<file path="src/rtl/sqrt_controller.sv">
// sqrt_controller: control FSM sequencing the 8-bit sqrt(i1^2+i2^2) ~ max(0.875x+0.5y, x) datapath
// Ports: clk, rst (sync, active-high), start;
//        en_R1..en_R5 register enables; b1/b6 single-source bus drivers;
//        b2,b3,b4,b5,b7 two-source bus drivers (bit1 first source, bit0 second);
//        sel_AU1/sel_AU2 AU function selects; Done result-driver enable; busy LOAD..WR_RES.
module sqrt_controller (
    input  logic       clk,
    input  logic       rst,
    input  logic       start,
    output logic       en_R1,
    output logic       en_R2,
    output logic       en_R3,
    output logic       en_R4,
    output logic       en_R5,
    output logic       b1,
    output logic       b6,
    output logic [1:0] b2,
    output logic [1:0] b3,
    output logic [1:0] b4,
    output logic [1:0] b5,
    output logic [1:0] b7,
    output logic [1:0] sel_AU1,
    output logic [1:0] sel_AU2,
    output logic       Done,
    output logic       busy
);
    typedef enum logic [3:0] {
        S_IDLE, S_LOAD, S_ABS_X, S_ABS_Y, S_WR_Y, S_MAX, S_MIN,
        S_SUB, S_WR_T5, S_ADD, S_WR_T7, S_FMAX, S_WR_RES, S_DONE
    } state_t;
    typedef struct packed {
        logic       en1, en2, en3, en4, en5, b1, b6;
        logic [1:0] b2, b3, b4, b5, b7, s1, s2;
        logic       done, busy;
    } ctl_t;
    state_t state, nxt;
    ctl_t   c, q;
    // Encoding is sequential, so every busy state simply advances by one.
    always_comb begin
        nxt = (state == S_IDLE || state == S_DONE) ? (start ? S_LOAD : state) : state_t'(state + 4'd1);
        c = '0;
        c.busy = nxt != S_IDLE && nxt != S_DONE;
        case (nxt)
            S_LOAD:   begin c.b3 = 2'b10; c.b4 = 2'b10; c.en1 = 1'b1; c.en2 = 1'b1; end
            S_ABS_X:  begin c.b1 = 1'b1; c.b2 = 2'b01; c.s1 = 2'b00; end
            S_ABS_Y:  begin c.b1 = 1'b1; c.b2 = 2'b01; c.s1 = 2'b01; c.b3 = 2'b01; c.en1 = 1'b1; end
            S_WR_Y:   begin c.b4 = 2'b01; c.en2 = 1'b1; end
            S_MAX:    begin c.b1 = 1'b1; c.b2 = 2'b01; c.s1 = 2'b10; end
            S_MIN:    begin c.b1 = 1'b1; c.b2 = 2'b01; c.s1 = 2'b11; c.en4 = 1'b1; c.b7 = 2'b10; c.en3 = 1'b1; end
            S_SUB:    begin c.en5 = 1'b1; c.b5 = 2'b10; c.b6 = 1'b1; c.s2 = 2'b10; end
            S_WR_T5:  begin c.b7 = 2'b01; c.en3 = 1'b1; end
            S_ADD:    begin c.b5 = 2'b01; c.b6 = 1'b1; c.s2 = 2'b00; end
            S_WR_T7:  begin c.b7 = 2'b01; c.en3 = 1'b1; end
            S_FMAX:   begin c.b5 = 2'b10; c.b6 = 1'b1; c.s2 = 2'b01; end
            S_WR_RES: begin c.b7 = 2'b01; c.en3 = 1'b1; end
            S_DONE:   c.done = 1'b1;
            default:  c = '0;
        endcase
    end
    // Outputs are registered alongside the state so each is a pure decode of the current state.
    always_ff @(posedge clk) begin
        if (rst) begin
            state <= S_IDLE;
            q     <= '0;
        end else begin
            state <= nxt;
            q     <= c;
        end
    end
    assign {en_R1, en_R2, en_R3, en_R4, en_R5} = {q.en1, q.en2, q.en3, q.en4, q.en5};
    assign {b1, b6, b2, b3, b4, b5, b7} = {q.b1, q.b6, q.b2, q.b3, q.b4, q.b5, q.b7};
    assign sel_AU1 = q.s1;
    assign sel_AU2 = q.s2;
    assign Done    = q.done;
    assign busy    = q.busy;
endmodule

</file>
<file path="config.mk">
export PLATFORM = asap7
export DESIGN_NAME = sqrt_controller
export DESIGN_NICKNAME = d
export VERILOG_FILES = /design/src/rtl/sqrt_controller.sv
export SDC_FILE = /design/constraint.sdc
export NUM_CORES = 1
export LEC_CHECK = 0
export ABC_AREA = 1
export BUFFER_PORTS_ARGS = -buffer_cell BUFx2_ASAP7_75t_R
export CAP_MARGIN = 20
export CORE_ASPECT_RATIO = 0.6
export CORE_UTILIZATION = 45
export CORNER = BC
export CTS_BUF_LIST = BUFx4_ASAP7_75t_R BUFx8_ASAP7_75t_R BUFx16f_ASAP7_75t_R
export CTS_CLUSTER_DIAMETER = 25
export CTS_CLUSTER_SIZE = 16
export DETAILED_ROUTE_END_ITERATION = 10
export PLACE_DENSITY_LB_ADDON = 0.1
export SLEW_MARGIN = 5
export SYNTH_ARGS = -nofsm -noshare
export SYNTH_HDL_FRONTEND = slang
export SYNTH_SLANG_ARGS = --single-unit
</file>
<file path="constraint.sdc">
# times in ps, capacitances in fF
create_clock -name clk -period 230 [get_ports clk]
set_input_delay 23 -clock clk [delete_from_list [all_inputs] [get_ports clk]]
set_output_delay 23 -clock clk [all_outputs]
set_load 5 [all_outputs]
</file>
# --- Word level (Yosys, flattened, before mapping) ---
# Index checks and enable logic that the tools add are counted.
word_totals:
  out_inout_bits: 23
  ram_bits: 0
  latch_bits: 0
  reg_bits: 27
  word_cells: 64
  mem_count: 0
  in_bits: 3
  rom_bits: 0
classes:
  n_bitwise: 1
  div_mod_pow: 0
  eq_ne: 15
  n_reduce_logical: 13
  shifts: 0
  add_sub_neg: 1
  n_mux: 17
  magnitude_cmp: 0
  multipliers: 0
op_table:
  columns: ["cell", "n"]
  rows:
  - ["4-bit equality test (second input constant)", 7]
  - ["2-bit one-hot mux with 2 select lines", 5]
  - ["4-bit by 3-bit equality test with 1-bit output (second input constant)", 4]
  - ["13-bit OR reduction", 1]
  - ["1-bit 2-to-1 mux", 9]
  - ["4-bit by 2-bit equality test with 1-bit output (second input constant)", 2]
  - ["4-bit 2-to-1 mux", 2]
  - ["2-bit OR reduction", 4]
  - ["4-bit OR reduction", 2]
  - ["2-bit one-hot mux with 3 select lines", 1]
  - ["3-bit OR reduction", 2]
  - ["4-bit by 1-bit adder with 4-bit output (second input constant)", 1]
  - ["4-bit by 1-bit equality test with 1-bit output (second input constant)", 1]
  - ["4-bit zero test", 1]
  - ["4-bit inequality test (second input constant)", 1]
  - ["4-bit nonzero test", 1]
  - ["1-bit logical AND", 1]
  - ["1-bit logical OR", 1]
  - ["1-bit NOT", 1]

# --- Longest topological paths before layout ---
# Gate-level depths: netlist of run 1.
logic_depth:
  ltp_word: 7
  depth_mapped: 9
  ltp_nobuf: 8

# --- Least setup slack after synthesis of run 1 ---
# OpenSTA, ideal clock, no wires.
synth_path:
  kind: "reg-to-reg"
  start: "register state[2]"
  end: "register q (netlist bit busy)"
  arrival_ps: 160.8
  setup_ps: 15.4
  setup_slack_ps: 53.8
  n_path_buf: 0
  required_time_ps: 214.6
  path_stages_with_launch: 8
  cell_sequence: "DFFHQNx1 -> INVx2 -> NAND2x2 -> NOR2x2 -> OAI21x1 -> OAI21x1 -> AND2x4 -> NOR2x2"
synth_via:
  elab_chain_cells: 7
synth_lines:
  columns: ["item", "line_no", "text"]
  rows:
  - ["start, declared", "36", "state_t state, nxt;"]
  - ["start signal, assigned", "66", "state <= nxt;"]
  - ["parallel branches: the longest is 2 deep, another holds 4-bit by 1-bit adder with 4-bit output", null, null]
  - ["4-bit 2-to-1 mux *", "40", "nxt = (state == S_IDLE || state == S_DONE) ? (start ? S_LOAD : state) : state_t'(state + 4'd1);"]
  - ["4-bit by 2-bit equality test with 1-bit output, or another cell as far along", "43", "case (nxt)"]
  - ["13-bit OR reduction (no source line)", null, null]
  - ["1-bit NOT (no source line)", null, null]
  - ["2-bit OR reduction (no source line)", null, null]
  - ["end signal, assigned", "64", "q <= '0;"]
  - ["end signal, assigned", "67", "q <= c;"]
  - ["end, declared", "37", "ctl_t c, q;"]
# Every way passes the cells marked *.
# A chain may end at the register's enable or synchronous reset.

# --- Final worst setup path of run 1 ---
layout_path:
  start: "register state[0]"
  end: "register q (netlist bit busy)"
# The elaborated chain is that of the path after synthesis.

==> results.ini, run 1 <==
[floorplan]
fp.dieW_um = 9.668
die-height_um = 6.601
fp.coreArea_um2 = 32.89
num_rows = 16
ioPinCount = 26
start_util_pct = 48.27
die_area_um2 = 63.82

[synthesis]
synth_comb_area_leader = simple AND/OR/NAND/NOR gates
ys_ff_latch = 25
synth_xor_area_share_pct = 1.010
synth_cells = 121
netlist_area_um2 = 15.88
synth_compound_area_share_pct = 8.815
synth-simple-area-share_pct = 30.58
synth_warnings = 1
synth_cell_type_count = 27
ys_seq_area_share_pct = 45.91
yosys-top-cells-area = DFFHQNx1 (46%), INVx1 (7.2%), AND2x2 (6.1%), NAND2x2 (4.6%), NOR2x1 (4.4%)
synth_top_cell_area_share_pct = 45.91
synth_top_flop_cell = DFFHQNx1
synthesis.nets = 124
synth-adder-area-share_pct = 0
syn_avg_cell_area_um2 = 0.1312
synth-async-reset-ratio_pct = 0
synth_top_area_cell = DFFHQNx1

[finish]
syn2layout_area_growth_pct = 15.79
final_nets = 149
drive_gt1_share_pct = 46.21
antenna_cells = 0

[job]
cap_violations = 0

[clock_tree]
cts_setup_buffers = 0
cts.htree.levels = 1
clock_latency_ps = 40
root_buffer = BUFx4
cts_buffers = 3
cts_tree = built
clk_pin_slew_ps = 20
cts_resized = 0
cts_buffer_depth = 2
cts_hold_buf = 1
cts_sinks = 25

[place]
gp_congestion = 0.4739
hpwlAfterDp_um = 182.8
numPortBuffers = 24
pre_cts_ws_ps = 30.50

[critical_path]
cp-startpoint = state[0]
crit_type = reg2reg
r2r_slack_ps = 33
critPathMaxFanout = 9
worstRegToRegCells = 7
start_kind = flip-flop
reg2reg_from = state[0]
required_ps = 263
cp_data_arrival_time_ps = 231
setup.worst_path.end_class = flip-flop
rr_endpoint = busy

[sta]
fin_skew_ps = 2.040
rsz0062_at_grt = no
min_period_ps = 197.5
setup_viol = 0
min_period_over_period_pct = 85.86
fmax_mhz = 5064
worst_pin_slew_ps = 80.61
finalHoldViolCount = 0
worst_slack_ps = 32.52
max_slew_margin_pct = 74.81
fin_setup_tns_ps = 0
finalMaxSlewViolations = 0

[power]
p_switching_uw = 281.2
p_int_uw = 384.9
clkPwrFrac_pct = 12.5
sw_frac_of_total_pct = 42.22
leakagePower_uw = 0.01145
p_per_area_nw_per_um2 = 36230
irDropWorstVdd_uv = 5872
seqPwrFrac_pct = 40.5
p_comb_share_pct = 47.0

[global_routing]
grt_pass1_vias = 856
grt_remaining_overflow = 0
grt_start_max_net_pins = 16
grt_pass1_wl_um = 371
grt_use_total_pct = 4.699

[hold_path]
holdPathStages = 3
hp-class = in2reg
hold_path_startpoint = rst
whs_endpoint = en_R2

[route]
vias_per_cell = 5.209
drc = 0
drtIter0Drc = 25
ant_nets = 0
dr.pass1.iters = 2
wl_um = 222
vias = 922
wl_per_cell_um = 1.254

[outcome]
status = completed

-- flip-flops by register name (all words and copies together) (netlist names), 2 cells and up --
name and count:
b7 2, state 4, b5 2, sel_AU1 2, b3 2, b4 2, sel_AU2 2
-- how the worst max path moves through the flow --
| stage | cells after the start | slack, ps | end |
|---|---|---|---|
| after floorplan | 7 | 54 | busy |
| after global placement | 7 | 33 | busy |
| after detailed placement | 7 | 30 | busy |
| after CTS | 7 | 32 | busy |
| after global routing | 7 | 25 | busy |
| final | 7 | 33 | busy |
-- stage by stage --
stage / cell area [um2] / total power [uW] / utilization (%) / cells / hold slack [ps]
finish: 18.39 / 666.1 / 55.90 / 177 / 4.699
global route: 18.39 / 687.8 / 55.90 / 177 / 5.033
CTS: 18.39 / 670.5 / 55.90 / 177 / 4.564
detailed placement: 17.95 / 592.0 / 54.57 / 172 / 38.65
global placement: 17.95 / 590.1 / 54.57 / 172 / 38.44
floorplan: 15.88 / 548.6 / - / 121 / 36.96
-- critical path, cell delays in order, from the launching register on --
cell      delay (ps)
DFFHQNx1          72
NOR2x2            26
NAND2x1           14
NOR2x1            10
OAI21x1           17
OAI21x1           21
AND2x4            22
NOR2x2             6
-- cells by family after synthesis --
kind of cell / count (synthesis)
and+or+nand+nor: 45
buffers and inverters: 36
DFF: 25
AOI/OAI and AO/OA: 13
xor gates and xnor gates: 1
other: 1
-- placed cells by master, fill, tap and decap left out, drive strengths merged --
cell and count:
XOR2 1, AO21 5, AND2 12, NAND2 10, AOI21 2, INV 31
OA21 1, NOR3 1, AND4 5, OAI21 5, NOR2 12, BUF 29
AND3 3, DFFHQN 25, OR4 1, TIELO 1, NAND3 1
-- power by group through the flow --
| stage | Combinational (uW) | Clock [uW] | Sequential [uW] |
|---|---|---|---|
| 2_1_floorplan | 285 | 0 | 264 |
| 3_3_place_gp | 313 | 0 | 277 |
| 3_5_place_dp | 314 | 0 | 278 |
| 4_1_cts | 315 | 85.2 | 270 |
| 5_1_grt | 327 | 88.9 | 272 |
| 6_report | 313 | 83.3 | 270 |
-- cell type report --
| class | instances | area [um2] |
|---|---|---|
| Fill cell | 178 | 14.51 |
| Sequential cell | 25 | 7.290 |
| Multi-Input combinational cell | 59 | 6.415 |
| Timing Repair Buffer | 26 | 1.910 |
| Inverter | 30 | 1.429 |
| Tap cell | 32 | 0.9331 |
| Clock buffer | 3 | 0.3062 |
| Clock inverter | 1 | 0.05832 |
| Tie cell | 1 | 0.04374 |
-- cells in the mapped netlist (2+ instances only) --
cell type / number
NOR2x2: 4
AND2x2: 11
BUFx2: 4
INVx2: 2
NAND2x1: 5
OAI21x1: 5
DFFHQNx1: 25
NOR2x1: 8
INVx1: 26
NAND2x2: 5
AND3x1: 2
AO21x1: 2
AND4x2: 5
AOI21x1: 2
AO21x2: 3
-- metal layers --
layer	global-route usage, %	vias up	routed length [um]
M1	-	402	-
M2	10.52	461	97
M3	8.039	43	90
M4	2.635	16	24
M5	2.045	0	10
M6	0	0	0
M7	0	-	0
Note: power is estimated with default switching activity, not from simulation.
==> run 2, diff against run 1 <==
--- a/config.mk
+++ b/config.mk
@@ -16,6 +16,7 @@
 export CTS_CLUSTER_SIZE = 16
 export DETAILED_ROUTE_END_ITERATION = 10
 export PLACE_DENSITY_LB_ADDON = 0.1
+export REMOVE_ABC_BUFFERS = 1
 export SLEW_MARGIN = 5
 export SYNTH_ARGS = -nofsm -noshare
 export SYNTH_HDL_FRONTEND = slang
==> run 2 against run 1 <==
  * Die area unchanged
  * Critical path type unchanged
  * Critical path depth unchanged
  * Power up 6.1%
  * Clock skew down 0.22 ps
  * Largest power group unchanged
  * Via count down 2.0%
==> results.ini, run 2 (synthesis gave the netlist of run 1 again) <==
[sta]
worst_pin_slew_ps = 78.00  ; -2.611 ps
fin_setup_tns_ps = 0  ; unchanged
fmax_mhz = 5197  ; +2.6%
finalMaxSlewViolations = 0  ; unchanged
min_period_ps = 192.4  ; -5.045 ps
min_period_over_period_pct = 83.67  ; -2.2 points
rsz0062_at_grt = no
finalHoldViolCount = 0  ; unchanged
hold_slack_ps = 4.060  ; -0.6384 ps
setup_viol = 0  ; unchanged
max_slew_margin_pct = 75.62  ; +0.82 points
fin_skew_ps = 1.825  ; -0.2153 ps
worst_slack_ps = 37.57  ; +5.045 ps

[route]
drc = 0  ; unchanged
dr.pass1.iters = 2  ; unchanged
vias_per_cell = 5.107  ; -2.0%
drtIter0Drc = 26  ; +4.0%
wl_per_cell_um = 1.271  ; +1.4%
wl_um = 225  ; +1.4%
ant_nets = 0  ; unchanged
vias = 904  ; -2.0%

[finish]
largest_reg_flops = 4  ; unchanged
regMostFlops = state
syn2layout_area_growth_pct = 17.44
final_nets = 149  ; unchanged
layout_common_cells = INVx1 (26), DFFHQNx1 (25), BUFx2 (25)
fillers = 175  ; -1.7%
fin_cells = 177  ; unchanged
drive_gt1_share_pct = 46.21  ; unchanged
antenna_cells = 0  ; unchanged
layout_commonest_cell = INVx1

[critical_path]
setup.worst_path.end_class = flip-flop
critPathMaxFanout = 7  ; -2
start_kind = flip-flop
cp_data_arrival_time_ps = 226  ; -5 ps
required_ps = 264  ; about the same
crit_type = reg2reg

[clock_tree]
cts_setup_buffers = 0  ; unchanged
root_buffer = BUFx4
clock_latency_ps = 40  ; about the same
cts_buffers = 3  ; unchanged
cts_sinks = 25  ; unchanged
cts.htree.levels = 1  ; unchanged
cts_tree = built
clk_pin_slew_ps = 21  ; about the same
cts_buffer_depth = 2  ; unchanged

[global_routing]
grt_start_max_net_pins = 16  ; unchanged
grt_pass1_vias = 865  ; +1.1%
grt_remaining_overflow = 0  ; unchanged
grt_pass1_wl_um = 391  ; +5.4%
grt_use_total_pct = 5.030  ; +0.33 points

[place]
hpwlAfterDp_um = 179.6  ; -1.8%
pre_cts_ws_ps = 33.96  ; +3.467 ps
gp_congestion = 0.4796  ; +1.2%
placedCellCount = 172  ; unchanged
numPortBuffers = 24  ; unchanged

[power]
leakagePower_uw = 0.01174  ; +2.6%
irDropWorstVdd_uv = 7818  ; +33%
p_per_area_nw_per_um2 = 37900  ; +4.6%

[floorplan]
die_area_um2 = 63.82  ; unchanged
fp.dieW_um = 9.668  ; unchanged
die-height_um = 6.601  ; unchanged
ioPinCount = 26  ; unchanged
fp.coreArea_um2 = 32.89  ; unchanged
num_rows = 16  ; unchanged
start_util_pct = 48.27  ; unchanged

[hold_path]
hp-class = in2reg

[job]
cap_violations = 0  ; unchanged

[outcome]
status = completed

==> run 2: cell types whose count changed in the layout (fill, tap and decap cells not counted) <==
cell / delta
BUFx16f: +1
INVx2: -1
==> run 2: path summary, 6_finish.rpt <==
check	depth (start not counted)	end	slack, ps	startpoint
worst max-delay path	7	busy	38	state[0]
worst min-delay path	3	en_R2	4	rst
worst max register to register	7	busy	38	state[0]
worst min register to register	2	b6	70	state[2]
==> run 2: critical path, cell delays in order, from the launching register on <==
cell and delay (ps):
DFFHQNx1 69, NOR2x2 25, NAND2x1 14, NOR2x1 10, OAI21x1 17, OAI21x1 21, AND2x4 21, NOR2x2 6
==> run 2: repair_timing <==
action,4_1_cts,5_1_grt
resized for setup,0,0
hold buffers,1,0
hold endpoints to repair,5,0
==> run 2: through the flow <==
| step | utilization (%) | total power (uW) | cell area (um2) |
|---|---|---|---|
| 6_report | 56.69 | 706.7 | 18.65 |
| 5_1_grt | 56.69 | 730.5 | 18.65 |
| 4_1_cts | 56.69 | 711.4 | 18.65 |
| 3_5_place_dp | 54.57 | 592.3 | 17.95 |
| 3_3_place_gp | 54.57 | 590.6 | 17.95 |
| 2_1_floorplan | - | 531.1 | 15.18 |
==> run 2: power by group <==
group | internal, uW | switching, uW
sequential | 238 | 31.6
clock | 70.4 | 53.5
combinational | 114 | 200
total | 422 | 285
==> run 2: area by class of cell <==
cell class	instances	area, um2	area share, %
Timing Repair Buffer	26	1.910	10.24
Clock buffer	4	0.6269	3.362
Inverter	30	1.429	7.662
Multi-Input combinational cell	59	6.415	34.40
Sequential cell	25	7.290	39.09
Tie cell	1	0.04374	0.2346
Tap cell	32	0.9331	5.004
==> run 2: routing by layer <==
metal	part of all wire (%)	wire, um	global-route usage [%]	up-vias
M1	-	-	-	402
M2	44	100	11.68	438
M3	40	90	8.143	46
M4	11	24	2.635	18
M5	4.4	10	2.539	0
M6	0	0	0	0
M7	0	0	0	-
==> run 3, diff against run 2 <==
--- a/config.mk
+++ b/config.mk
@@ -5,7 +5,7 @@
 export SDC_FILE = /design/constraint.sdc
 export NUM_CORES = 1
 export LEC_CHECK = 0
-export ABC_AREA = 1
+export ABC_AREA = 0
 export BUFFER_PORTS_ARGS = -buffer_cell BUFx2_ASAP7_75t_R
 export CAP_MARGIN = 20
 export CORE_ASPECT_RATIO = 0.6
==> constraint.sdc (replaced) <==
# times in ps, capacitances in fF
create_clock -name clk -period 170 [get_ports clk]
set_input_delay 17 -clock clk [delete_from_list [all_inputs] [get_ports clk]]
set_output_delay 17 -clock clk [all_outputs]
set_load 5 [all_outputs]
==> run 3 against run 2 <==
  * Global-route usage increased by 0.13 points
  * Wire length increased by 7.1%
  * Clock-buffer cell count is the same
  * Via count grew 10%
  * Flip-flop and latch count did not move
  * Power decreased by 30%
  * Worst setup slack got worse by 13 ps
  * Critical path type unchanged
  * Critical endpoint is now b4[1]
  * Largest cell class unchanged
==> results.ini, run 3 <==
[synthesis]
synth_cells = 122  ; +0.83%
yosys-top-cells-area = DFFHQNx1 (48%), AND3x1 (10%), INVx1 (7.5%), OA21x2 (4.7%), AND4x1 (4.0%)
synth_common_cells = INVx1 (26), DFFHQNx1 (25), AND3x1 (18)
ys_ff_latch = 25  ; unchanged
synth_cell_type_count = 23  ; -15%
synth_top_flop_cell = DFFHQNx1
synth_warnings = 1  ; unchanged
synth-async-reset-ratio_pct = 0  ; unchanged
synth_top_cell_area_share_pct = 48.17  ; +2.3 points
synth_top_area_cell = DFFHQNx1
syn_avg_cell_area_um2 = 0.1240  ; -5.5%
ys_seq_area_share_pct = 48.17  ; +2.3 points
yosysMostFrequentCell = INVx1
netlist_area_um2 = 15.13  ; -4.7%

[critical_path]
cpMaxStageDelayCell = DFFHQNx1
cp_data_arrival_time_ps = 177  ; -49 ps
crit_type = reg2reg
required_ps = 202  ; -61 ps
start_kind = flip-flop
setup.worst_path.end_class = flip-flop
max_stage_delay_ps = 40  ; -29 ps
critPathMaxFanout = 13  ; +6
crit_chain = BUFx3 -> OR3x1 -> INVx1 -> AO21x1 -> AND4x1

[route]
vias = 995  ; +10%
wl_um = 241  ; +7.1%
ant_nets = 0  ; unchanged
dr.pass1.iters = 2  ; unchanged
wl_m4_um = 22  ; -8.3%
vias_per_cell = 5.467  ; +7.0%
drc = 0  ; unchanged
wl_m2_um = 106  ; +6.0%
wl_m3_um = 101  ; +12%
wl_per_cell_um = 1.324  ; +4.2%
drtIter0Drc = 10  ; -62%

[floorplan]
die-height_um = 6.492  ; -1.7%
fp.dieW_um = 9.486  ; -1.9%
ioPinCount = 26  ; unchanged
fp.coreArea_um2 = 32.19  ; -2.1%
num_rows = 16  ; unchanged
start_util_pct = 47.01  ; -1.3 points
die_area_um2 = 61.58  ; -3.5%

[clock_tree]
root_buffer = BUFx4
clock_latency_ps = 41  ; about the same
clk_pin_slew_ps = 21  ; about the same
cts_setup_buffers = 0  ; unchanged
cts.htree.levels = 1  ; unchanged
cts_buffers = 3  ; unchanged
cts_tree = built
cts_buffer_depth = 2  ; unchanged
cts_sinks = 25  ; unchanged

[global_routing]
grt_start_max_net_pins = 16  ; unchanged
grt_pass1_wl_um = 397  ; +1.5%
grt_remaining_overflow = 0  ; unchanged
grt_use_total_pct = 5.156  ; +0.13 points
grt_pass1_vias = 910  ; +5.2%

[sta]
finalMaxSlewViolations = 0  ; unchanged
worst_slack_ps = 25.05  ; -12.51 ps
rsz0062_at_grt = no
fin_setup_tns_ps = 0  ; unchanged
finalHoldViolCount = 0  ; unchanged
max_slew_margin_pct = 84.36  ; +8.7 points
setup_viol = 0  ; unchanged
fmax_mhz = 6899  ; +33%
min_period_ps = 144.9  ; -47.49 ps
fin_skew_ps = 1.981  ; +0.1565 ps
min_period_over_period_pct = 85.26  ; +1.6 points
worst_pin_slew_ps = 50.05  ; -27.95 ps

[power]
irDropWorstVdd_uv = 8777  ; +12%
p_per_area_nw_per_um2 = 27090  ; -29%
leakagePower_uw = 0.01180  ; +0.51%

[place]
gp_congestion = 0.4593  ; -4.2%
numPortBuffers = 24  ; unchanged
placed_area_um2 = 17.53  ; -2.4%
pre_cts_ws_ps = 27.17  ; -6.789 ps
hpwlAfterDp_um = 178.5  ; -0.61%
placedCellCount = 175  ; +1.7%

[finish]
fin_cells = 182  ; +2.8%
syn2layout_area_growth_pct = 21.39
layout_commonest_cell = BUFx2
final_nets = 154  ; +3.4%
fin_area_um2 = 18.37  ; -1.5%
regMostFlops = state
largest_reg_flops = 4  ; unchanged
layout_common_cells = BUFx2 (27), INVx1 (26), DFFHQNx1 (25)
antenna_cells = 0  ; unchanged
drive_gt1_share_pct = 37.33  ; -8.9 points

[outcome]
status = completed

[job]
cap_violations = 0  ; unchanged

[hold_path]
hp-class = in2reg

==> run 3: worst paths after layout <==
check	depth (start not counted)	to	start	slack (ps)
max	5	b4[1]	state[3]	25
min	3	state[1]	rst	1
max reg2reg	5	b4[1]	state[3]	25
min reg2reg	2	sel_AU1[0]	state[3]	51
==> run 3: worst max-delay path, delay by kind of cell, from the launching register on <==
family          cells  cell delay [ps]
flops               1               40
compound gates      1               14
simple gates        2               48
buf+inv             2               30
==> run 3: final cells by class <==
| cell class | instances | area [um2] |
|---|---|---|
| multi-input cells | 57 | 5.584 |
| flip-flops and latches | 25 | 7.290 |
| clock buffers | 4 | 0.6269 |
| fillers | 177 | 13.82 |
| repair buffers | 34 | 2.581 |
| tie cells | 1 | 0.04374 |
| well taps | 32 | 0.9331 |
| inverters | 29 | 1.312 |
==> run 3: logic make-up (layout without fill, tap and decap cells) <==
logic type / after synthesis / after routing / share of synthesized area, %
and+or+nand+nor: 41 / 41 / 24.86
buffers and inverters: 39 / 67 / 14.64
AOI/OAI and AO/OA: 14 / 14 / 9.923
DFF: 25 / 25 / 48.17
other: 1 / 1 / 0.2890
xor gates and xnor gates: 2 / 2 / 2.119
==> run 3: what timing repair did <==
action	CTS	global route
gates resized for setup	0	0
hold buffers	3	0
hold endpoints to repair	5	0
==> run 3: report_power, final <==
part           switching (uW)  leakage, uW  internal, uW
Clock                    72.6     0.000554          95.3
Combinational            50.1      0.00716          39.2
Sequential               6.44      0.00409           234
Total                     129       0.0118           369
==> run 3: layer usage <==
metal	vias to the layer above	track usage [%]	part of all wire, %
M6	0	0	0
M3	46	8.422	42
M1	433	-	-
M7	-	0	0
M4	19	3.024	9.1
M5	0	2.146	4.6
M2	497	12.01	44
==> run 3: per-stage QoR <==
stage / utilization (%) / power [uW] / hold slack (ps)
finish: 57.07 / 497.7 / 0.9892
floorplan: - / 313.8 / 12.26
detailed placement: 54.44 / 337.0 / 33.74
global route: 57.07 / 510.6 / 1.663
global placement: 54.44 / 336.9 / 34.00
CTS: 57.07 / 499.3 / 0.8326
